[config.mk]
export PLATFORM = ihp-sg13g2
export DESIGN_NAME = alu_regfile_stepper
export DESIGN_NICKNAME = d
export VERILOG_FILES = /design/src/rtl/alu_regfile_stepper.sv
export SDC_FILE = /design/constraint.sdc
export NUM_CORES = 2
export LEC_CHECK = 0
export BUFFER_PORTS_ARGS = -buffer_cell sg13g2_buf_4
export CORE_ASPECT_RATIO = 1.4
export CORE_MARGIN = 17
export CORE_UTILIZATION = 60
export DETAILED_ROUTE_END_ITERATION = 8
export MAX_ROUTING_LAYER = Metal4
export PLACE_DENSITY = 0.84
export REMOVE_ABC_BUFFERS = 1
export SYNTH_ARGS = -nofsm -noshare
export SYNTH_HDL_FRONTEND = slang
export SYNTH_SLANG_ARGS = --single-unit
[constraint.sdc]
create_clock -name clk -period 3.85 [get_ports clk]
set_input_delay 0.77 -clock clk [delete_from_list [all_inputs] [get_ports clk]]
set_output_delay 0.77 -clock clk [all_outputs]
set_load 0.05 [all_outputs]
[src/rtl/alu_regfile_stepper.sv]
// Single-clock ALU + register file. Each rising edge of `step` runs one
// read -> execute -> writeback sequence through a four-state FSM.
module alu_regfile_stepper #(
   parameter int XLEN = 32,
   parameter int NREG = 32,
   parameter int AW   = $clog2(NREG)
) (
   input  logic            clk,
   input  logic            rst_n,
   input  logic            step,
   input  logic [AW-1:0]   r_addr_a,
   input  logic [AW-1:0]   r_addr_b,
   input  logic [AW-1:0]   w_addr,
   input  logic [3:0]      alu_op,
   input  logic            w_en,
   input  logic            mode,
   input  logic [XLEN-1:0] imm,
   output logic [XLEN-1:0] res,
   output logic [3:0]      flags,
   output logic            busy,
   output logic            done
);

   localparam int SHW = $clog2(XLEN);

   typedef enum logic [1:0] {IDLE, READ, EXEC, WB} state_t;

   state_t          state;
   logic            step_q;
   logic [AW-1:0]   a_q, b_q, w_q;
   logic [3:0]      op_q;
   logic            wen_q, mode_q;
   logic [XLEN-1:0] imm_q, opa, opb;
   logic [XLEN-1:0] regs [NREG];

   logic [XLEN-1:0] alu_res;
   logic            alu_c, alu_v;
   logic [XLEN:0]   sum, diff;

   // NOTE: every output of this block gets a default first, so no path can
   // leave a value unassigned and infer a latch.
   always_comb begin
      sum     = {1'b0, opa} + {1'b0, opb};
      diff    = {1'b0, opa} - {1'b0, opb};
      alu_res = '0;
      alu_c   = 1'b0;
      alu_v   = 1'b0;
      if (mode_q) begin
         alu_res = imm_q;
      end else begin
         case (op_q)
            4'd0: begin
               alu_res = sum[XLEN-1:0];
               alu_c   = sum[XLEN];
               alu_v   = (opa[XLEN-1] == opb[XLEN-1]) && (sum[XLEN-1] != opa[XLEN-1]);
            end
            4'd1: begin
               // The extra top bit of the widened difference is the borrow.
               alu_res = diff[XLEN-1:0];
               alu_c   = diff[XLEN];
               alu_v   = (opa[XLEN-1] != opb[XLEN-1]) && (diff[XLEN-1] != opa[XLEN-1]);
            end
            4'd2:    alu_res = opa & opb;
            4'd3:    alu_res = opa | opb;
            4'd4:    alu_res = opa ^ opb;
            4'd5:    alu_res = opa << opb[SHW-1:0];
            4'd6:    alu_res = opa >> opb[SHW-1:0];
            4'd7:    alu_res = $signed(opa) >>> opb[SHW-1:0];
            4'd8:    alu_res = {{(XLEN-1){1'b0}}, ($signed(opa) < $signed(opb))};
            4'd9:    alu_res = {{(XLEN-1){1'b0}}, (opa < opb)};
            4'd10:   alu_res = opa;
            4'd11:   alu_res = ~(opa | opb);
            default: alu_res = '0;
         endcase
      end
   end

   // NOTE: sequential state uses non-blocking assignments only, so every
   // register samples the pre-edge values regardless of statement order.
   always_ff @(posedge clk or negedge rst_n) begin
      if (!rst_n) begin
         state  <= IDLE;
         step_q <= 1'b0;
         a_q    <= '0;
         b_q    <= '0;
         w_q    <= '0;
         op_q   <= '0;
         wen_q  <= 1'b0;
         mode_q <= 1'b0;
         imm_q  <= '0;
         opa    <= '0;
         opb    <= '0;
         res    <= '0;
         flags  <= '0;
         busy   <= 1'b0;
         done   <= 1'b0;
         // NOTE: the register file is reset too, because a cleared file is part
         // of the visible reset state; this keeps it in flops, not RAM.
         for (int i = 0; i < NREG; i++) regs[i] <= '0;
      end else begin
         step_q <= step;
         case (state)
            IDLE: begin
               if (step && !step_q) begin
                  a_q    <= r_addr_a;
                  b_q    <= r_addr_b;
                  w_q    <= w_addr;
                  op_q   <= alu_op;
                  wen_q  <= w_en;
                  mode_q <= mode;
                  imm_q  <= imm;
                  busy   <= 1'b1;
                  state  <= READ;
               end
            end
            READ: begin
               opa   <= (a_q == '0) ? '0 : regs[a_q];
               opb   <= (b_q == '0) ? '0 : regs[b_q];
               state <= EXEC;
            end
            EXEC: begin
               res   <= alu_res;
               flags <= {(alu_res == '0), alu_res[XLEN-1], alu_c, alu_v};
               done  <= 1'b1;
               state <= WB;
            end
            WB: begin
               if (wen_q && (w_q != '0)) regs[w_q] <= res;
               done  <= 1'b0;
               busy  <= 1'b0;
               state <= IDLE;
            end
            default: state <= IDLE;
         endcase
      end
   end

endmodule

# Yosys cells after proc, flatten, opt, wreduce, memory -nomap -nowiden
# Cells that the tools add are included.
[word_totals] ff_bits=1182 output_inout_bits=38 wordCells=123
[op_classes] addsub=2 n_lt_le_gt_ge=6 n_eq_ne=19 n_shift=3 mux=22 n_bitwise=7 reduce_logical=17
[op_table] op="$bwmux W1024" n=1
[op_table] op="$pmux W32 S12" n=1
[op_table] op="$bmux W32 S5" n=2
[op_table] op="$mux W32" n=8
[op_table] op="$demux W32 S5" n=1
[op_table] op="$lt A32 B32 Y1" n=2
[op_table] op="$add A32 B32 Y33" n=1
[op_table] op="$sub A32 B32 Y33" n=1
[op_table] op="$and A32 B32 Y32" n=1
[op_table] op="$logic_not A32 Y1" n=1
[op_table] op="$not A32 Y32" n=1
[op_table] op="$or A32 B32 Y32" n=1
[op_table] op="$shl A32 B5 Y32" n=1
[op_table] op="$shr A32 B5 Y32" n=1
[op_table] op="$sshr A32 B5 Y32" n=1
[op_table] op="$xor A32 B32 Y32" n=1
[op_table] op="$ge A6 B6 Y1 const B" n=3
[op_table] op="$not A5 Y6" n=3
[op_table] op="$eq A4 B3 Y1 const B" n=4
[op_table] op="$eq A4 B4 Y1 const B" n=4
[op_table] op="$logic_not A5 Y1" n=2
[op_table] op="$eq A4 B2 Y1 const B" n=2
[op_table] op="$pmux W1 S2" n=4
[op_table] op="$pmux W2 S4" n=1
[op_table] op="other kinds (16)" n=28

# Logic depth before layout (Yosys ltp)
[logic_depth] ltp_word=6 depth_mapped=24 mapped_depth_nobuf=16

# Worst setup path before layout
# OpenSTA, ideal clock, no wires.
[synth_path] path_type="reg2reg" startpoint="register opb[0]" endpoint="register flags[3]" t_arrival_ns=2.613 required_time_ns=3.721 path_slack_ns=1.108 path_stages_with_launch=18 n_path_buf=5 path_cell_list="dfrbpq_1 buf_4 buf_2 buf_2 buf_2 buf_2 mux4_1 mux2_1 a21oi_1 o21ai_1 a221oi_1 a22oi_1 or4_1 nor3_1 nand4_1 or4_1 or4_1 o21ai_1"
[synth_between] elab_chain_len=5 elab_cells_between_ends=14 classes_between="add/sub (2); order compare (2); shift (3); mux (2); bitwise (4); reduce/logical (1)"
[synth_rtl] element="start: declaration" line="33" text="logic [XLEN-1:0] imm_q, opa, opb;"
[synth_rtl] element="start signal: assignment" line="118" text="opb <= (b_q == '0) ? '0 : regs[b_q];"
[synth_rtl] element="parallel branches: the longest is 2 deep, another holds $sub A32 B32 Y33"
[synth_rtl] element="$pmux W32 S12 *" line="51" text="case (op_q)"
[synth_rtl] element="$mux W32 *" line="48" text="if (mode_q) begin"
[synth_rtl] element="$logic_not A32 Y1 *" line="123" text="flags <= {(alu_res == '0), alu_res[XLEN-1], alu_c, alu_v};"
[synth_rtl] element="end signal: assignment" line="123"
[synth_rtl] element="end: declaration" line="19" text="output logic [3:0] flags,"
# Every way passes the cells marked *.
# A chain may end at the register's enable or synchronous reset.

# Final worst setup path
# Same ends and word-level chain as after synthesis.

==> summary.txt <==
================================================================================
Outcome                                                             finished, violations left
Failing checks                                                      fanout limit
Overall die width                                                         417 µm
Endpoints failing setup                                                        0
Share of Yosys cell area claimed by the top area cell type                 45.6%
Vertical die dimension                                                    571 µm
Classification of the worst setup path                              flop to flop
Number of clock sinks                                                       1149
WP data arrival                                                          4.01 ns
Final WL                                                               335000 µm
R2R setup slack                                                          0.14 ns
Clock buffer count from CTS                                                  193
HP Start                                                                state[0]
# H-tree levels                                                                5
Final standard cell count with taps included and fillers excluded           6044
Crit path max-delay family                                          simple AND/OR/NAND/NOR gates
Maximum number of pins on one net before global-route repair                  17
Leak                                                                     5.37 µW
Transition time at the pin with the least slew margin                    1.23 ns
Peak supply drop                                                        13600 µV
Count of antenna-violating nets left after detailed routing                    0
Wire length of the first global-routing pass                           475000 µm
DRC errors left                                                                0
Post-layout min period                                                   3.71 ns
Sequential Power Share                                                     40.2%
Ant diodes                                                                     0
Total I/O pin count                                                           94
Wire length per cell                                                     55.4 µm
Number of cells on the worst hold path                                         1
Internal                                                                40400 µW
Detailed-route via count                                                   55600
Setup crit start kind                                                       flop
Max-slew violation count                                                       0
Switching power share of the total                                         29.5%
# placed instances                                                          5826
Average instance area after synthesis                                   22.7 µm²
Post-Synthesis Cells                                                        5444
P_sw                                                                    16900 µW
Clk pwr share                                                              20.7%
Path class of the lowest-slack min-delay path                       flop to flop
Power density normalized to cell area                                 420 mW/mm²
Vias in the first global route                                             51600
Buffer type at the clock tree root                                  sg13g2_buf_16
Final hold slack                                                        0.296 ns
Setup repair after global routing missed its margin                        false
Number of max-cap violations                                                   0
Fraction of layout cells with a size suffix above 1                        6.98%
Synth Flop Type                                                     sg13g2_dfrbpq_1
Starting utilization of the core area                                      60.5%
Mean number of vias per cell                                                9.19
Tap cells                                                                      0
Pre-antenna DRT Iters                                                          5
Combinational fraction of design power                                     39.1%
R2R Path Start                                                            opb[0]
Estimated wirelength of the detail-placed design                       242000 µm
CTS Buffer Depth                                                               4
Dominant cells by area after synthesis                              sg13g2_dfrbpq_1 46%, sg13g2_mux4_1 19%, sg13g2_mux2_1 18%
Endpoint of the worst hold-timing path                                  state[0]
CTS clk-pin slew, worst paths                                            0.03 ns
Number of failing hold endpoints at the final stage                            0
Placer's final routability congestion estimate                             0.832
Total number of yosys warnings                                                 1
PortBufs                                                                      93
Gates resized, CTS repair                                                      0
Std-Cell Rows                                                                141
Total routing usage reported by global routing                             24.1%
Depth of the worst register-to-register path                                  17
Clock tree from TritonCTS                                                  built
Max-fanout violation count                                                     1
Sequence of cells on the critical path                              buf_1 -> buf_1 -> mux2_1 -> mux2_1 -> a22oi_1 -> buf_1 -> nand2b_1 -> nand4_1 -> a221oi_1 -> a21oi_1 -> nor3_1 -> nand4_1 -> nor3_1 -> nand4_1 -> or4_1 -> or4_1 -> o21ai_1
Post-route fraction of the period consumed by the critical path            96.4%
Worst slew margin relative to its limit                                    51.1%
Cell type contributing the most total cell area after synthesis     sg13g2_dfrbpq_1
Layout overhead on the synthesized area                                    10.5%
Clock insertion delay at the later pin of the skew report                0.44 ns
Number of buffers and inverters on the critical path                           3
Combined area of all synthesized cells                                 0.123 mm²
Synthesized flop and latch total                                            1149
Nature of the critical path endpoint                                        flop
Overflow left after global routing                                             0
Count of cell types in the netlist                                            37
Cell at the slowest stage of the critical path                      sg13g2_buf_1
Maximum achievable frequency                                             269 MHz
Number of nets in the layout                                                6084
Sequential share of the synthesized area                                   45.6%
Die outline area                                                       0.238 mm²
Critical Path Fanout Max                                                       8
Final worst clock skew                                                 0.0268 ns
Antenna violations before repair                                               3
R2r endpoint                                                            flags[3]
CP max stage delay                                                       0.30 ns
Violation count after the first detailed-routing iteration                  7379
Core area                                                              0.204 mm²
CP Data Required Time                                                    4.15 ns
================================================================================
==> power by group through the flow <==
stage          logic, µW  registers (µW)  clock network, µW
2_1_floorplan      19300           24300                  0
3_3_place_gp       21100           22700                  0
3_5_place_dp       21400           22900                  0
4_1_cts            21700           22900              11700
5_1_grt            23100           23200              12100
6_report           22400           23000              11900
==> repair_timing <==
item                                    in CTS  in global routing
endpoints found under the setup margin       0                  1
hold buffers                                 0                  0
endpoints found under the hold margin        0                  0
setup buffers                                0                  7
==> cells by family (layout without fill, tap and decap cells) <==
kind of cell | count (synthesis) | in the layout | synth area share [%]
muxes | 1841 | 1841 | 37.1
DFF | 1149 | 1149 | 45.6
buffers and inverters | 892 | 1492 | 5.31
and+or+nand+nor | 778 | 778 | 5.35
AOI/OAI and AO/OA | 722 | 722 | 5.92
xor gates and xnor gates | 62 | 62 | 0.729
==> how the worst max path moves through the flow <==
stage / from / to / slack, ns / depth (start not counted)
finish: opb[0] / flags[3] / 0.14 / 17
global placement: opa[0] / flags[3] / 0.24 / 16
floorplan: b_q[2] / opb[30] / -6.31 / 6
CTS: opa[5] / flags[3] / 0.17 / 16
detailed placement: opa[5] / flags[3] / 0.19 / 16
global route: opb[6] / flags[3] / 0.0009 / 17
==> stage by stage <==
step	cell area (µm²)	worst slack (ns)	total power, µW	TNS, ns	util (%)
floorplan	118000	-6.31	43600	-408.91	-
detailed placement	127000	0.187	44300	0	62.2
global route	136000	0.000886	58500	0	66.9
CTS	136000	0.173	56300	0	66.8
global placement	127000	0.240	43800	0	62.2
finish	136000	0.138	57300	0	66.9
==> worst reg2reg max path, stage by stage, from the launching register on <==
cell and delay [ns]:
sg13g2_dfrbpq_1 0.29, sg13g2_buf_1 0.30, sg13g2_buf_1 0.25, sg13g2_mux2_1 0.23, sg13g2_mux2_1 0.17, sg13g2_a22oi_1 0.15
sg13g2_buf_1 0.21, sg13g2_nand2b_1 0.11, sg13g2_nand4_1 0.12, sg13g2_a221oi_1 0.11, sg13g2_a21oi_1 0.15, sg13g2_nor3_1 0.31
sg13g2_nand4_1 0.21, sg13g2_nor3_1 0.16, sg13g2_nand4_1 0.28, sg13g2_or4_1 0.29, sg13g2_or4_1 0.18, sg13g2_o21ai_1 0.09
==> placed cells by master, fill, tap and decap left out, types with 3 or more instances in the layout <==
cell             synthesis  final
sg13g2_a21o_1           35     35
sg13g2_a21oi_1         176    176
sg13g2_a21oi_2           4      4
sg13g2_a221oi_1         64     64
sg13g2_a22oi_1         142    142
sg13g2_and2_1           45     45
sg13g2_and3_1            8      8
sg13g2_buf_1           657    919
sg13g2_buf_16            0    210
sg13g2_buf_2            41     91
sg13g2_buf_4            19    103
sg13g2_dfrbpq_1       1149   1149
sg13g2_inv_1           165    166
sg13g2_mux2_1         1222   1222
sg13g2_mux4_1          619    619
sg13g2_nand2_1         205    205
sg13g2_nand2_2           3      3
sg13g2_nand2b_1         82     82
sg13g2_nand3_1          63     63
sg13g2_nand3b_1         10     10
sg13g2_nand4_1          19     19
sg13g2_nor2_1          180    180
sg13g2_nor2b_1          45     45
sg13g2_nor3_1           59     59
sg13g2_nor4_1           10     10
sg13g2_o21ai_1         299    299
sg13g2_or2_1            28     28
sg13g2_or3_1             5      5
sg13g2_or4_1             8      8
sg13g2_xnor2_1          39     39
sg13g2_xor2_1           23     23
==> synth_stat cells (3+ instances only) <==
| cell type | number |
|---|---|
| sg13g2_mux2_1 | 1222 |
| sg13g2_dfrbpq_1 | 1149 |
| sg13g2_buf_1 | 657 |
| sg13g2_mux4_1 | 619 |
| sg13g2_o21ai_1 | 299 |
| sg13g2_nand2_1 | 205 |
| sg13g2_nor2_1 | 180 |
| sg13g2_a21oi_1 | 176 |
| sg13g2_inv_1 | 165 |
| sg13g2_a22oi_1 | 142 |
| sg13g2_nand2b_1 | 82 |
| sg13g2_a221oi_1 | 64 |
| sg13g2_nand3_1 | 63 |
| sg13g2_nor3_1 | 59 |
| sg13g2_and2_1 | 45 |
| sg13g2_nor2b_1 | 45 |
| sg13g2_buf_2 | 41 |
| sg13g2_xnor2_1 | 39 |
| sg13g2_a21o_1 | 35 |
| sg13g2_or2_1 | 28 |
| sg13g2_xor2_1 | 23 |
| sg13g2_buf_4 | 19 |
| sg13g2_nand4_1 | 19 |
| sg13g2_buf_8 | 10 |
| sg13g2_nand3b_1 | 10 |
| sg13g2_nor4_1 | 10 |
| sg13g2_and3_1 | 8 |
| sg13g2_or4_1 | 8 |
| sg13g2_or3_1 | 5 |
| sg13g2_a21oi_2 | 4 |
| sg13g2_nand2_2 | 3 |
==> cell type report <==
cell class | count | area [µm²]
Fill cell | 8015 | 67600
Multi-Input combinational cell | 3403 | 60600
Sequential cell | 1149 | 56300
Clock buffer | 209 | 9480
Timing Repair Buffer | 1116 | 9080
Inverter | 165 | 898
Clock inverter | 2 | 12.7
==> registers in the layout (all words and copies together) (netlist names), 2 cells and up <==
| signal | cells |
|---|---|
| imm_q | 32 |
| opb | 32 |
| a_q | 5 |
| regs | 992 |
| b_q | 5 |
| res | 31 |
| state | 2 |
| opa | 32 |
| flags | 4 |
| op_q | 4 |
| w_q | 5 |
==> metal layers <==
metal	vias up	routed length (µm)	GRT usage, %
Metal4	0	41500	2.37
Metal1	23000	-	-
Metal2	27700	159000	44.8
Metal5	-	0	-
Metal3	4799	135000	25.1
No activity file was read; power rests on OpenSTA's default activity.
